`config.mk`:
```
export PLATFORM = asap7
export DESIGN_NAME = uart_tx_arbiter
export DESIGN_NICKNAME = d
export VERILOG_FILES = /design/src/rtl/mcu_uart_pkg.sv /design/src/rtl/uart_tx_serializer.sv /design/src/rtl/uart_tx_arbiter.sv
export SDC_FILE = /design/constraint.sdc
export NUM_CORES = 1
export LEC_CHECK = 0
export BUFFER_PORTS_ARGS = -buffer_cell BUFx3_ASAP7_75t_R
export CAP_MARGIN = 20
export CORE_MARGIN = 1.5
export CORE_UTILIZATION = 46
export CORNER = BC
export DETAILED_ROUTE_END_ITERATION = 10
export GPL_TIMING_DRIVEN = 0
export PLACE_DENSITY = 0.64
export SLEW_MARGIN = 20
export SYNTH_ARGS = -nofsm -noshare
export SYNTH_HDL_FRONTEND = slang
export SYNTH_SLANG_ARGS = --single-unit
```
`constraint.sdc`:
```
# times in ps, capacitances in fF
create_clock -name clock -period 430 [get_ports clock]
set_clock_uncertainty 5 [all_clocks]
set_input_delay 21.5 -clock clock [delete_from_list [all_inputs] [get_ports clock]]
set_output_delay 21.5 -clock clock [all_outputs]
set_load 5 [all_outputs]
```
`src/rtl/mcu_uart_pkg.sv`:
```
// mcu_uart_pkg: shared state encoding, UART defaults and round-robin search for the tx arbiter.
package mcu_uart_pkg;
  typedef enum logic [2:0] {IDLE, LOAD, START, DATA, PARITY, STOP} tx_state_t;
  localparam int CLKS_PER_BIT_115200 = 434;
  localparam int UART_DATA_W = 8;
  function automatic logic [2:0] rr_next(logic [7:0] v, logic [2:0] ptr, int n);
    logic [2:0] r;
    logic [2:0] k;
    logic found;
    r = ptr;
    found = 1'b0;
    for (int i = 0; i < 8; i++) begin
      k = 3'((int'(ptr) + i) % n);
      if (i < n && !found && v[k]) begin
        r = k;
        found = 1'b1;
      end
    end
    return r;
  endfunction
endpackage

```
`src/rtl/uart_tx_serializer.sv`:
```
// uart_tx_serializer: baud-timed START/DATA/STOP framing of one byte, LSB first.
// UART_TX_PARITY_EN inserts an even-parity bit between DATA and STOP.
module uart_tx_serializer import mcu_uart_pkg::*; #(
  parameter int CLKS_PER_BIT = CLKS_PER_BIT_115200,
  parameter int CNT_W = 16
) (
  input  logic                   clock,
  input  logic                   reset,
  input  logic                   start,
  input  logic [UART_DATA_W-1:0] data,
  output logic                   done,
  output logic                   tx
);
  tx_state_t state_q, state_d;
  logic [CNT_W-1:0] cnt_q, cnt_d;
  logic [2:0] bit_q, bit_d;
  logic [UART_DATA_W-1:0] sh_q, sh_d;
  logic tx_q, tx_d;
  logic wrap;
`ifdef UART_TX_PARITY_EN
  logic par_q, par_d;
`endif
  always_comb begin
    wrap = cnt_q == CNT_W'(CLKS_PER_BIT - 1);
    state_d = state_q;
    cnt_d = (state_q == IDLE || wrap) ? '0 : cnt_q + 1'b1;
    bit_d = bit_q;
    sh_d = sh_q;
`ifdef UART_TX_PARITY_EN
    par_d = par_q;
`endif
    case (state_q)
      IDLE: if (start) begin
        state_d = START;
        sh_d = data;
`ifdef UART_TX_PARITY_EN
        par_d = ^data;
`endif
      end
      START: if (wrap) state_d = DATA;
      DATA: if (wrap) begin
        bit_d = bit_q + 3'd1;
        sh_d = sh_q >> 1;
`ifdef UART_TX_PARITY_EN
        if (bit_q == 3'd7) state_d = PARITY;
`else
        if (bit_q == 3'd7) state_d = STOP;
`endif
      end
`ifdef UART_TX_PARITY_EN
      PARITY: if (wrap) state_d = STOP;
`endif
      STOP: if (wrap) state_d = IDLE;
      default: state_d = IDLE;
    endcase
`ifdef UART_TX_PARITY_EN
    tx_d = state_d == START ? 1'b0 : state_d == DATA ? sh_d[0] : state_d == PARITY ? par_d : 1'b1;
`else
    tx_d = state_d == START ? 1'b0 : state_d == DATA ? sh_d[0] : 1'b1;
`endif
  end
  always_ff @(posedge clock) begin
    if (reset) begin
      state_q <= IDLE;
      cnt_q <= '0;
      bit_q <= '0;
      sh_q <= '0;
      tx_q <= 1'b1;
`ifdef UART_TX_PARITY_EN
      par_q <= 1'b0;
`endif
    end else begin
      state_q <= state_d;
      cnt_q <= cnt_d;
      bit_q <= bit_d;
      sh_q <= sh_d;
      tx_q <= tx_d;
`ifdef UART_TX_PARITY_EN
      par_q <= par_d;
`endif
    end
  end
  assign done = state_q == STOP && wrap;
  assign tx = tx_q;
endmodule

```
`src/rtl/uart_tx_arbiter.sv`:
```
// uart_tx_arbiter: packet-granular round-robin sharing of one UART tx line among NUM_REQ byte streams.
// Build with UART_TX_PARITY_EN for an 8E1 frame; default is 8N1.
module uart_tx_arbiter import mcu_uart_pkg::*; #(
  parameter int NUM_REQ = 2,
  parameter int CLKS_PER_BIT = CLKS_PER_BIT_115200,
  parameter int CNT_W = 16
) (
  input  logic                 clock,
  input  logic                 reset,
  input  logic [NUM_REQ-1:0]   req_valid,
  input  logic [NUM_REQ*8-1:0] req_data,
  input  logic [NUM_REQ-1:0]   req_last,
  output logic [NUM_REQ-1:0]   req_ready,
  output logic                 uart_tx_output,
  output logic                 busy,
  output logic [2:0]           grant_id
);
  tx_state_t state_q, state_d;
  logic [2:0] grant_q, grant_d, ptr_q, ptr_d;
  logic lock_q, lock_d, last_q, last_d, busy_q, busy_d;
  logic [7:0] v8, l8;
  logic [63:0] d64;
  logic accept, done;
  always_comb begin
    v8 = '0;
    l8 = '0;
    d64 = '0;
    v8[NUM_REQ-1:0] = req_valid;
    l8[NUM_REQ-1:0] = req_last;
    d64[NUM_REQ*8-1:0] = req_data;
    accept = state_q == LOAD && v8[grant_q];
    state_d = state_q;
    grant_d = grant_q;
    ptr_d = ptr_q;
    lock_d = lock_q;
    last_d = last_q;
    // START here stands for "byte handed to the serializer, waiting for done"
    case (state_q)
      IDLE: if (|req_valid) begin
        grant_d = rr_next(v8, ptr_q, NUM_REQ);
        state_d = LOAD;
      end
      LOAD: begin
        state_d = accept ? START : lock_q ? LOAD : IDLE;
        if (accept) begin
          lock_d = 1'b1;
          last_d = l8[grant_q];
        end
      end
      START: if (done) begin
        state_d = last_q ? IDLE : LOAD;
        lock_d = !last_q;
        if (last_q) ptr_d = grant_q == 3'(NUM_REQ - 1) ? 3'd0 : grant_q + 3'd1;
      end
      default: state_d = IDLE;
    endcase
    busy_d = state_d != IDLE;
  end
  always_ff @(posedge clock) begin
    if (reset) begin
      state_q <= IDLE;
      grant_q <= '0;
      ptr_q <= '0;
      lock_q <= 1'b0;
      last_q <= 1'b0;
      busy_q <= 1'b0;
    end else begin
      state_q <= state_d;
      grant_q <= grant_d;
      ptr_q <= ptr_d;
      lock_q <= lock_d;
      last_q <= last_d;
      busy_q <= busy_d;
    end
  end
  uart_tx_serializer #(.CLKS_PER_BIT(CLKS_PER_BIT), .CNT_W(CNT_W)) u_ser (
    .clock(clock),
    .reset(reset),
    .start(accept),
    .data(d64[{grant_q, 3'b000} +: 8]),
    .done(done),
    .tx(uart_tx_output)
  );
  assign req_ready = accept ? NUM_REQ'(1) << grant_q : '0;
  assign busy = busy_q;
  assign grant_id = grant_q;
endmodule

```
### Word-level counts from Yosys, hierarchy flattened

Cells that the tools add are included.

* bits in registers: 43
* output and inout port bits: 7
* logic and storage cells: 90

* add/sub/neg operators: 4
* bitwise gates (word level): 1
* equality and inequality tests: 14
* magnitude comparators: 3
* mux-type cells: 35
* reductions and logical operators: 19
* shifts and indexed selects: 2

Operators with widths (count)
* 64-bit by 7-bit indexed part select with 8-bit output: 1
* 3-bit two-way mux: 10
* 16-bit by 1-bit adder with 16-bit output (second input constant): 1
* 16-bit by 9-bit == test with 1-bit output (second input constant): 1
* 8-bit two-way mux: 2
* 8-bit case mux with 2 select lines: 1
* 3-bit by 2-bit == test with 1-bit output (second input constant): 5
* 1-bit two-way mux: 14
* 3-bit case mux with 4 select lines: 1
* 3-bit case mux with 3 select lines: 1
* 3-bit AND reduction: 3
* 3-bit by 4-bit less-than comparator with 1-bit output (second input constant): 2
* 3-bit by 1-bit adder with 3-bit output (second input constant): 2
* 1-bit binary-select mux with 3-bit select: 2
* 3-bit by 1-bit == test with 1-bit output (second input constant): 2
* 3-bit == test (second input constant): 2
* 3-bit zero test: 2
* 2-bit != test (second input constant): 3
* 2-bit AND reduction: 3
* 1-bit by 4-bit less-than comparator with 1-bit output (second input constant): 1
* 2-bit two-way mux: 2
* 2-bit nonzero test: 2
* 2-bit OR reduction: 2
* 1-bit logical AND: 3
* 9 further kinds: 10

### Longest topological paths before layout

Gate-level depths: netlist (run 1).

* word-level depth: 8
* mapped depth: 8
* gate-level depth less buffers: 6

### Hierarchy

From an unflattened synthesis (run 1), not the netlist that was laid out.

* cell total of the unflattened synthesis: 238
* area, all modules: 30.079 µm²

By module, submodules not included
* uart_tx_serializer: times used 1, cells an instance 156, area an instance 21.126 µm², sequential area each 9.040 µm²
* uart_tx_arbiter: times used 1, cells an instance 82, area an instance 8.952 µm², sequential area each 2.624 µm²

### Least setup slack after synthesis (run 1)

Ideal clock, no wire load.

* path type: reg-to-reg
* start point: register u_ser.cnt_q[1]
* end point: register u_ser.cnt_q[15]
* arrival time: 224.5 ps
* setup time: 14.9 ps
* data required time: 410.1 ps
* buffers on the path: 0
* cell stages (with the launch flop): 7
* path slack: 185.5 ps
* path through: DFFHQNx1 -> OR4x2 -> OR5x1 -> OR3x2 -> OR3x1 -> XOR2x2 -> AND2x4

* longest elaborated chain between the ends: 3

Ends and longest elaborated chain
* from (decl): RTL line uart_tx_serializer.sv:15 `logic [CNT_W-1:0] cnt_q, cnt_d;`
* from (signal assigned): RTL line uart_tx_serializer.sv:74 `cnt_q <= cnt_d;`
* branches (longest 3 deep; another with 16-bit by 1-bit adder with 16-bit output)

Parallel ways; which one is timed is not known.
A chain may end at the register's enable or synchronous reset.

### Final worst setup path (run 1)

Same ends and word-level chain as after synthesis.

==> metrics.yaml, run 1 <==
floorplanning:
  core-area_sq_um: 59.60
  die_area_sq_um: 119.6
  die_y_microns: 10.94
  start_util_pct: 48.60
  rows: 28
  die_x_microns: 10.94
  io_pins: 29
detailed_routing:
  drtAntennaViolNets: 0
  drt-wirelength-per-cell_microns: 1.502
  wl_microns: 488
  avgViaCountPerCell: 6.262
  vias: 2035
  dr.pass1.iters: 2
  drtIter0Drc: 58
  drt_drc_violations_left: 0
cts:
  root_buffer: "BUFx2"
  cts_tree: "built"
  cts_setup_buffers: 0
  clock_latency_ps: 40
  cts-buffers-inserted: 5
  h-tree-depth: 2
  clkSinkCount: 40
  clk_pin_slew_ps: 27
  cts_buffer_depth: 2
yosys:
  synth_fp_nets: 253
  ys_types: 29
  yosysTopAreaCellShare_pct: 40.26
  synthesis.instances: 231
  async_reset_ff_share_pct: 0
  seq_area_frac_synth_pct: 40.26
  synth_top_cell_by_area: "DFFHQNx1"
  ys_ff_latch: 40
  synth_common_cells: "40 x DFFHQNx1, 25 x NAND2x1, 24 x AND3x1, 24 x INVx1, 16 x AND2x2"
  postSynthAreaPerCell_sq_um: 0.1254
  synth_warnings: 1
  synth_ff_type: "DFFHQNx1"
  synth_most_common_cell: "DFFHQNx1"
  netlist_area_sq_um: 28.97
  synth_area_leaders: "DFFHQNx1 40%, NAND2x1 7.5%, AND3x1 7.2%"
sta:
  finalCriticalPeriod_ps: 252.4
  slew_headroom_pct: 78.19
  rsz0062_at_grt: "false"
  final_hold_viol_count: 0
  clock.fmax_ghz: 3.962
  whs_ps: 0.7336
  tightest_slew_ps: 69.80
  drv_slew: 0
  setup_tns_ps: 0
  fin_crit_sh_pct: 58.70
  final-setup-viol-count: 0
setup_path:
  worst_setup_path_end_kind: "flip-flop"
  crit_fanout: 6
  timing.rr.start: "u_ser.cnt_q[1]"
  path_class: "flip-flop to flip-flop"
  cp-startpoint: "u_ser.cnt_q[1]"
  arrival_ps: 280
  cp-start-kind: "flip-flop"
  required_ps: 458
outcome:
  status: "completed"
placement:
  port_buffers: 27
  dpl.hpwl_microns: 376.1
  place_congestion: 0.5123
  placed_cell_area_sq_um: 32.97
  place_inst: 314
global_route:
  groute.usage.overall_pct: 5.073
  grt.overflow.total: 0
  grt_start_max_net_pins: 13
  grt_pass1_wl_microns: 810
  grt_pass1_vias: 1886
final_layout:
  nNetsFinal: 290
  final_cell_count_no_fill: 325
  fin_area_sq_um: 33.93
  antenna_cells: 0
  syn_to_final_growth_pct: 17.11
  num-fill-cells: 339
  drive_above_1_share_pct: 34.57
pwr:
  power_frac_clock_pct: 29.7
  p_switching_w: 0.00007223
  power.density_nw_per_um2: 8208
  finalPower_w: 0.0002785
  p_int_w: 0.0002062
  switching_share_pct: 25.94
  power.leakage_nw: 21.96
  ir_drop_v: 0.001741
  p_comb_share_pct: 16.7
  seqPwrFrac_pct: 53.7
min_path:
  min_path_type: "input pin to flip-flop"
  hp-start: "req_data[15]"
run:
  drv_cap: 0
[per-stage QoR]
step	utilization [%]	setup WS, ps
global placement	55.31	178.0
global route	56.92	172.3
detailed placement	55.31	176.9
CTS	56.92	177.5
floorplan	-	185.5
finish	56.92	177.6
[cell families (layout without fill, tap and decap cells)]
kind of cell           after synthesis  after routing  synth area share (%)
buffers and inverters               33             71                 6.190
AO/OA/AOI/OAI                       44             44                 16.61
flip-flops                          40             40                 40.26
XOR/XNOR                             3              3                 1.661
AND/OR/NAND/NOR                    111            111                 35.28
[cell type report]
class,instances,area [sq um],share of cell area [%]
Multi-Input combinational cell,158,15.51,45.72
Timing Repair Buffer,30,2.581,7.606
Tap cell,56,1.633,4.813
Clock inverter,1,0.07290,0.2149
Buffer,9,0.7436,2.192
Clock buffer,7,0.6707,1.977
Sequential cell,40,11.66,34.38
Inverter,24,1.050,3.094
[placed cells by master, fill, tap and decap left out, drive strengths merged]
cell type,count
OA21,8
OA211,3
OAI21,5
OR4,5
AOI22,7
AND3,24
AND4,3
XOR2,3
DFFHQN,40
INV,25
OR2,11
AND5,2
OR3,11
OR5,3
AO21,15
BUF,46
NAND2,25
NOR2,9
AND2,17
NAND3,1
AOI21,5
OAI22,1
[worst max-delay path, stage by stage (launching register included)]
cell      delay, ps
DFFHQNx1         56
OR4x2            44
OR5x1            44
OR3x2            32
OR3x1            25
XOR2x2           26
AND2x4           13
[state kept, by name (all words and copies together), names as in the netlist]
register / cells
u_ser.cnt_q: 16
u_ser.sh_q: 8
grant_id: 3
u_ser.bit_q: 3
u_ser.state_q: 3
state_q: 2
busy: 1
last_q: 1
lock_q: 1
ptr_q: 1
u_ser.tx: 1
[final timing paths]
check,end,slack [ps],cells past startpoint
setup reg to reg,u_ser.cnt_q[15],178,6
setup / recovery,u_ser.cnt_q[15],178,6
hold reg to reg,grant_id[2],34,1
hold / removal,u_ser.sh_q[7],0.7,4
[per-layer routing]
layer  routed length (microns)  vias up  share of wire (%)  GRT usage [%]
M2                         216     1069                 44          11.45
M7                           0        -                  0              0
M1                           -      855                  -              -
M5                          33        0                6.8          2.354
M4                          27       27                5.5          1.818
M6                           0        0                  0              0
M3                         210       84                 43          9.224
[timing repair]
item	4_1_cts	5_1_grt
hold endpoints to repair	3	0
hold buffers	3	0
resized for setup	0	0
[power by group through the flow]
stage | combinational [W] | sequential (W) | clock (W)
2_1_floorplan | 0.0000354 | 0.000155 | 0
3_3_place_gp | 0.0000460 | 0.000155 | 0
3_5_place_dp | 0.0000461 | 0.000155 | 0
4_1_cts | 0.0000468 | 0.000149 | 0.0000837
5_1_grt | 0.0000486 | 0.000150 | 0.0000870
6_report | 0.0000464 | 0.000149 | 0.0000826
Note: power is estimated with default switching activity, not from simulation.
==> inputs of run 2 (changes only) <==
==> constraint.sdc (replaced) <==
# times in ps, capacitances in fF
create_clock -name clock -period 250 [get_ports clock]
set_clock_uncertainty 5 [all_clocks]
set_input_delay 12.5 -clock clock [delete_from_list [all_inputs] [get_ports clock]]
set_output_delay 12.5 -clock clock [all_outputs]
set_load 5 [all_outputs]
==> metrics.yaml, run 2 (same netlist as run 1, synthesis figures left out) <==
outcome:
  status: "completed"
cts:
  clk_pin_slew_ps: 28
  cts_buffer_depth: 2
  h-tree-depth: 2
  cts-buffers-inserted: 5
  clock_latency_ps: 40
  cts_tree: "built"
  clkSinkCount: 40
  root_buffer: "BUFx2"
final_layout:
  final_common_cell: "DFFHQNx1"
  drive_above_1_share_pct: 37.41
  regMostFlops: "u_ser.cnt_q"
  antenna_cells: 0
  top_regs: "u_ser.cnt_q (16), u_ser.sh_q (8)"
  num-fill-cells: 344
  final_cell_count_no_fill: 334
  syn_to_final_growth_pct: 19.68
  layout_common_cells: "38 x DFFHQNx1, 32 x BUFx3, 25 x NAND2x1"
  nNetsFinal: 299
  largest_reg_flops: 16
pwr:
  switching_share_pct: 26.03
  p_int_w: 0.0003564
  power.density_nw_per_um2: 13900
  seqPwrFrac_pct: 53.3
  power_frac_clock_pct: 29.6
  p_comb_share_pct: 17.0
  ir_drop_v: 0.002998
  power.leakage_nw: 22.89
  p_switching_w: 0.0001254
detailed_routing:
  wl_m2_microns: 221
  wl_microns: 499
  drt_drc_violations_left: 0
  dr_wl_m3_microns: 217
  dr.pass1.iters: 2
  drtIter0Drc: 57
  wl_m4_microns: 26
  avgViaCountPerCell: 6.183
  drtAntennaViolNets: 0
  vias: 2065
  drt-wirelength-per-cell_microns: 1.494
sta:
  final_hold_viol_count: 0
  setup_tns_ps: 0
  finalCriticalPeriod_ps: 242.8
  final-setup-viol-count: 0
  drv_slew: 0
  rsz0062_at_grt: "false"
  clock.fmax_ghz: 4.119
  slew_headroom_pct: 77.97
  tightest_slew_ps: 70.50
  fin_crit_sh_pct: 97.12
setup_path:
  arrival_ps: 271
  crit_fanout: 7
  cp-start-kind: "flip-flop"
  worst_setup_path_end_kind: "flip-flop"
  path_class: "flip-flop to flip-flop"
  required_ps: 278
global_route:
  grt_pass1_vias: 1912
  grt_start_max_net_pins: 13
  grt.overflow.total: 0
  groute.usage.overall_pct: 5.149
  grt_pass1_wl_microns: 824
floorplanning:
  rows: 28
  io_pins: 29
  die_y_microns: 10.94
  start_util_pct: 48.60
  core-area_sq_um: 59.60
  die_area_sq_um: 119.6
  die_x_microns: 10.94
placement:
  port_buffers: 27
  place_inst: 314
  place_congestion: 0.5123
  dpl.hpwl_microns: 376.1
run:
  drv_cap: 0
min_path:
  min_path_type: "input pin to flip-flop"
## run 2: cell count changes in the layout (fill, tap and decap cells not counted), sizes merged
cell  delta
BUF      +9
## run 2: critical path, stage by stage (launching register included)
cell      delay [ps]
DFFHQNx1          41
BUFx6f            17
OR4x2             35
OR5x1             40
OR3x2             31
OR3x1             26
XOR2x2            26
AND2x4            13
## run 2: layout make-up
class	instances	area (sq um)	share of cell area (%)
multi-input combinational	158	15.51	44.74
inverter	24	1.050	3.028
tap	56	1.633	4.710
sequential	40	11.69	33.73
clock inverter	1	0.07290	0.2103
timing repair buffer	39	3.295	9.504
buffer	9	0.7436	2.145
clock buffer	7	0.6707	1.934
## run 2: routing by layer
| metal | global-route usage, % | vias to the layer above | part of all wire [%] |
|---|---|---|---|
| M4 | 1.785 | 27 | 5.2 |
| M6 | 0 | 0 | 0 |
| M3 | 9.275 | 88 | 43 |
| M7 | 0 | - | 0 |
| M1 | - | 873 | - |
| M5 | 2.422 | 0 | 6.6 |
| M2 | 11.74 | 1077 | 44 |
## run 2: worst paths after layout
path	from	to	slack (ps)	depth (start not counted)
max reg2reg	u_ser.cnt_q[0]	u_ser.cnt_q[15]	7	7
min reg2reg	grant_id[2]	grant_id[2]	34	1
min	reset	state_q[1]	2	4
max	u_ser.cnt_q[0]	u_ser.cnt_q[15]	7	7
## run 2: power by group through the flow
| stage | logic (W) | registers (W) | clock network [W] |
|---|---|---|---|
| final | 0.0000821 | 0.000257 | 0.000143 |
| after global placement | 0.0000791 | 0.000267 | 0 |
| after detailed placement | 0.0000792 | 0.000267 | 0 |
| after global routing | 0.0000860 | 0.000258 | 0.000150 |
| after CTS | 0.0000826 | 0.000257 | 0.000144 |
| after floorplan | 0.0000609 | 0.000266 | 0 |
## run 2: what timing repair did
item,4_1_cts,5_1_grt
hold endpoints to repair,8,0
setup buffers,1,3
endpoints found under the setup margin,1,1
gates resized for setup,1,1
hold buffers,8,0
pin swaps,0,1
## run 2: through the flow
step,util [%],hold slack (ps),power (W),instance area (sq um),setup slack [ps]
2_1_floorplan,-,15.17,0.0003269,28.97,5.541
3_3_place_gp,55.31,23.14,0.0003459,32.97,-2.007
3_5_place_dp,55.31,23.03,0.0003460,32.97,-3.118
4_1_cts,57.71,1.773,0.0004837,34.39,1.264
5_1_grt,58.17,2.841,0.0004933,34.67,2.860
6_report,58.17,2.047,0.0004818,34.67,7.195
==> inputs of run 3 (changes only) <==
--- a/config.mk
+++ b/config.mk
@@ -8,11 +8,11 @@
 export BUFFER_PORTS_ARGS = -buffer_cell BUFx3_ASAP7_75t_R
 export CAP_MARGIN = 20
 export CORE_MARGIN = 1.5
-export CORE_UTILIZATION = 46
+export CORE_UTILIZATION = 55
 export CORNER = BC
 export DETAILED_ROUTE_END_ITERATION = 10
 export GPL_TIMING_DRIVEN = 0
-export PLACE_DENSITY = 0.64
+export PLACE_DENSITY = 0.75
 export SLEW_MARGIN = 20
 export SYNTH_ARGS = -nofsm -noshare
 export SYNTH_HDL_FRONTEND = slang
==> metrics.yaml, run 3 (same netlist as run 1, synthesis figures left out) <==
setup_path:
  path_buf_inv: 1
  timing.rr.end: "u_ser.cnt_q[15]"
  arrival_ps: 270
  cp-start-kind: "flip-flop"
  worstSetupEndpoint: "u_ser.cnt_q[15]"
  required_ps: 277
  slowest_delay_ps: 42
  reg2reg_slack_ps: 7
  worstPathCellList: "BUFx6f > OR4x2 > OR5x1 > OR3x2 > OR3x1 > XOR2x2 > AND2x4"
  worst_setup_path_end_kind: "flip-flop"
  slowest_stage: "DFFHQNx1"
  timing.rr.start: "u_ser.cnt_q[0]"
  path_class: "flip-flop to flip-flop"
  cpLargestDelayFamily: "simple AND/OR/NAND/NOR gates"
  cp.depth: 7
  ff2ff_path_depth: 7
  crit_fanout: 7
  cp-startpoint: "u_ser.cnt_q[0]"
detailed_routing:
  drtIter0Drc: 75
  drt-wirelength-per-cell_microns: 1.503
  wl_microns: 499
  drt_drc_violations_left: 0
  avgViaCountPerCell: 6.181
  drtAntennaViolNets: 0
  dr.pass1.iters: 4
  vias: 2052
global_route:
  grt_pass1_vias: 1951
  grt.overflow.total: 0
  groute.usage.overall_pct: 5.988
  grt_pass1_wl_microns: 805
  grt_start_max_net_pins: 14
floorplanning:
  start_util_pct: 57.03
  core-area_sq_um: 50.80
  die_x_microns: 10.26
  die_y_microns: 10.26
  io_pins: 29
  rows: 26
  die_area_sq_um: 105.2
final_layout:
  utilization_pct: 68.17
  fin_area_sq_um: 34.63
  syn_to_final_growth_pct: 19.53
  num-fill-cells: 310
  drive_above_1_share_pct: 37.86
  antenna_cells: 0
  top_regs: "u_ser.cnt_q (16), u_ser.sh_q (8)"
  nNetsFinal: 301
  regMostFlops: "u_ser.cnt_q"
  largest_reg_flops: 16
  layout_common_cells: "38 x DFFHQNx1, 33 x BUFx3, 25 x NAND2x1"
  final_common_cell: "DFFHQNx1"
pwr:
  power.density_nw_per_um2: 13560
  ir_drop_v: 0.003055
  power.leakage_nw: 23.04
sta:
  rsz0062_at_grt: "false"
  final-setup-viol-count: 0
  drv_slew: 0
  clock.fmax_ghz: 4.117
  fin_crit_sh_pct: 97.15
  slew_headroom_pct: 77.72
  finalCriticalPeriod_ps: 242.9
  final_hold_viol_count: 0
  setup_tns_ps: 0
  tightest_slew_ps: 71.29
cts:
  clk_pin_slew_ps: 31
  cts_buffer_depth: 2
  clkSinkCount: 40
  root_buffer: "BUFx2"
  h-tree-depth: 2
  clock_latency_ps: 41
  cts_tree: "built"
  cts-buffers-inserted: 5
placement:
  placed_cell_area_sq_um: 32.85
  place_congestion: 0.5271
  dpl.hpwl_microns: 370
  port_buffers: 27
min_path:
  min_path_type: "input pin to flip-flop"
run:
  drv_cap: 0
outcome:
  status: "completed"
[run 3: changes by cell type in the layout (fill, tap and decap cells not counted)]
cell    change
INVx5       +1
BUFx3       +1
BUFx4f      +1
BUFx12      -1
[run 3: final cells by class]
cell class,count,area [sq um],share of cell area [%]
Sequential cell,40,11.69,33.77
Timing Repair Buffer,41,3.455,9.979
Multi-Input combinational cell,158,15.51,44.80
Inverter,24,1.050,3.032
Buffer,9,0.7436,2.147
Clock buffer,6,0.4811,1.389
Clock inverter,2,0.1750,0.5053
Tap cell,52,1.516,4.379
[run 3: per-stage QoR]
stage | worst slack [ps] | hold WS, ps | power (W) | cells
4_1_cts | 0.5616 | 2.067 | 0.0004709 | 328
3_3_place_gp | -1.376 | 22.42 | 0.0003456 | 310
6_report | 7.127 | 3.229 | 0.0004697 | 332
5_1_grt | 2.964 | 2.730 | 0.0004798 | 332
2_1_floorplan | 5.541 | 15.17 | 0.0003269 | 231
3_5_place_dp | -3.725 | 22.47 | 0.0003461 | 310
[run 3: metal layers]
layer  global-route usage, %  wire length (microns)  up-vias
M7                         0                      0        -
M6                         0                      0        0
M5                     2.623                     33        0
M4                     1.859                     24       29
M3                     11.01                    223       71
M2                     13.84                    218     1075
M1                         -                      -      877
[run 3: worst min-delay path: stages]
cell	delay (ps)
BUFx3	9
AND2x2	12
AO21x1	13
NAND2x1	8
AOI21x1	7
[run 3: worst min path at each step]
| stage | from | to | slack, ps | cells past startpoint |
|---|---|---|---|---|
| 6_report | req_data[7] | u_ser.sh_q[7] | 3 | 5 |
| 5_1_grt | req_data[7] | u_ser.sh_q[7] | 3 | 5 |
| 4_1_cts | req_data[7] | u_ser.sh_q[7] | 2 | 5 |
| 3_5_place_dp | reset | state_q[0] | 22 | 2 |
| 3_3_place_gp | reset | state_q[0] | 22 | 2 |
| 2_1_floorplan | req_valid[0] | grant_id[0] | 15 | 2 |
[run 3: where the power goes]
group	switching, W	leakage [nW]	internal (W)
Sequential	0.00000587	6.63	0.000251
Combinational	0.0000388	16.0	0.0000439
Clock	0.0000871	0.435	0.0000427
[run 3: timing repair]
action / in CTS / in global routing
hold endpoints to repair: 8 / 0
gates cloned: 0 / 0
pin swaps: 0 / 2
hold buffers: 9 / 0
resized for setup: 2 / 0
endpoints found under the setup margin: 1 / 1
setup buffers: 1 / 4
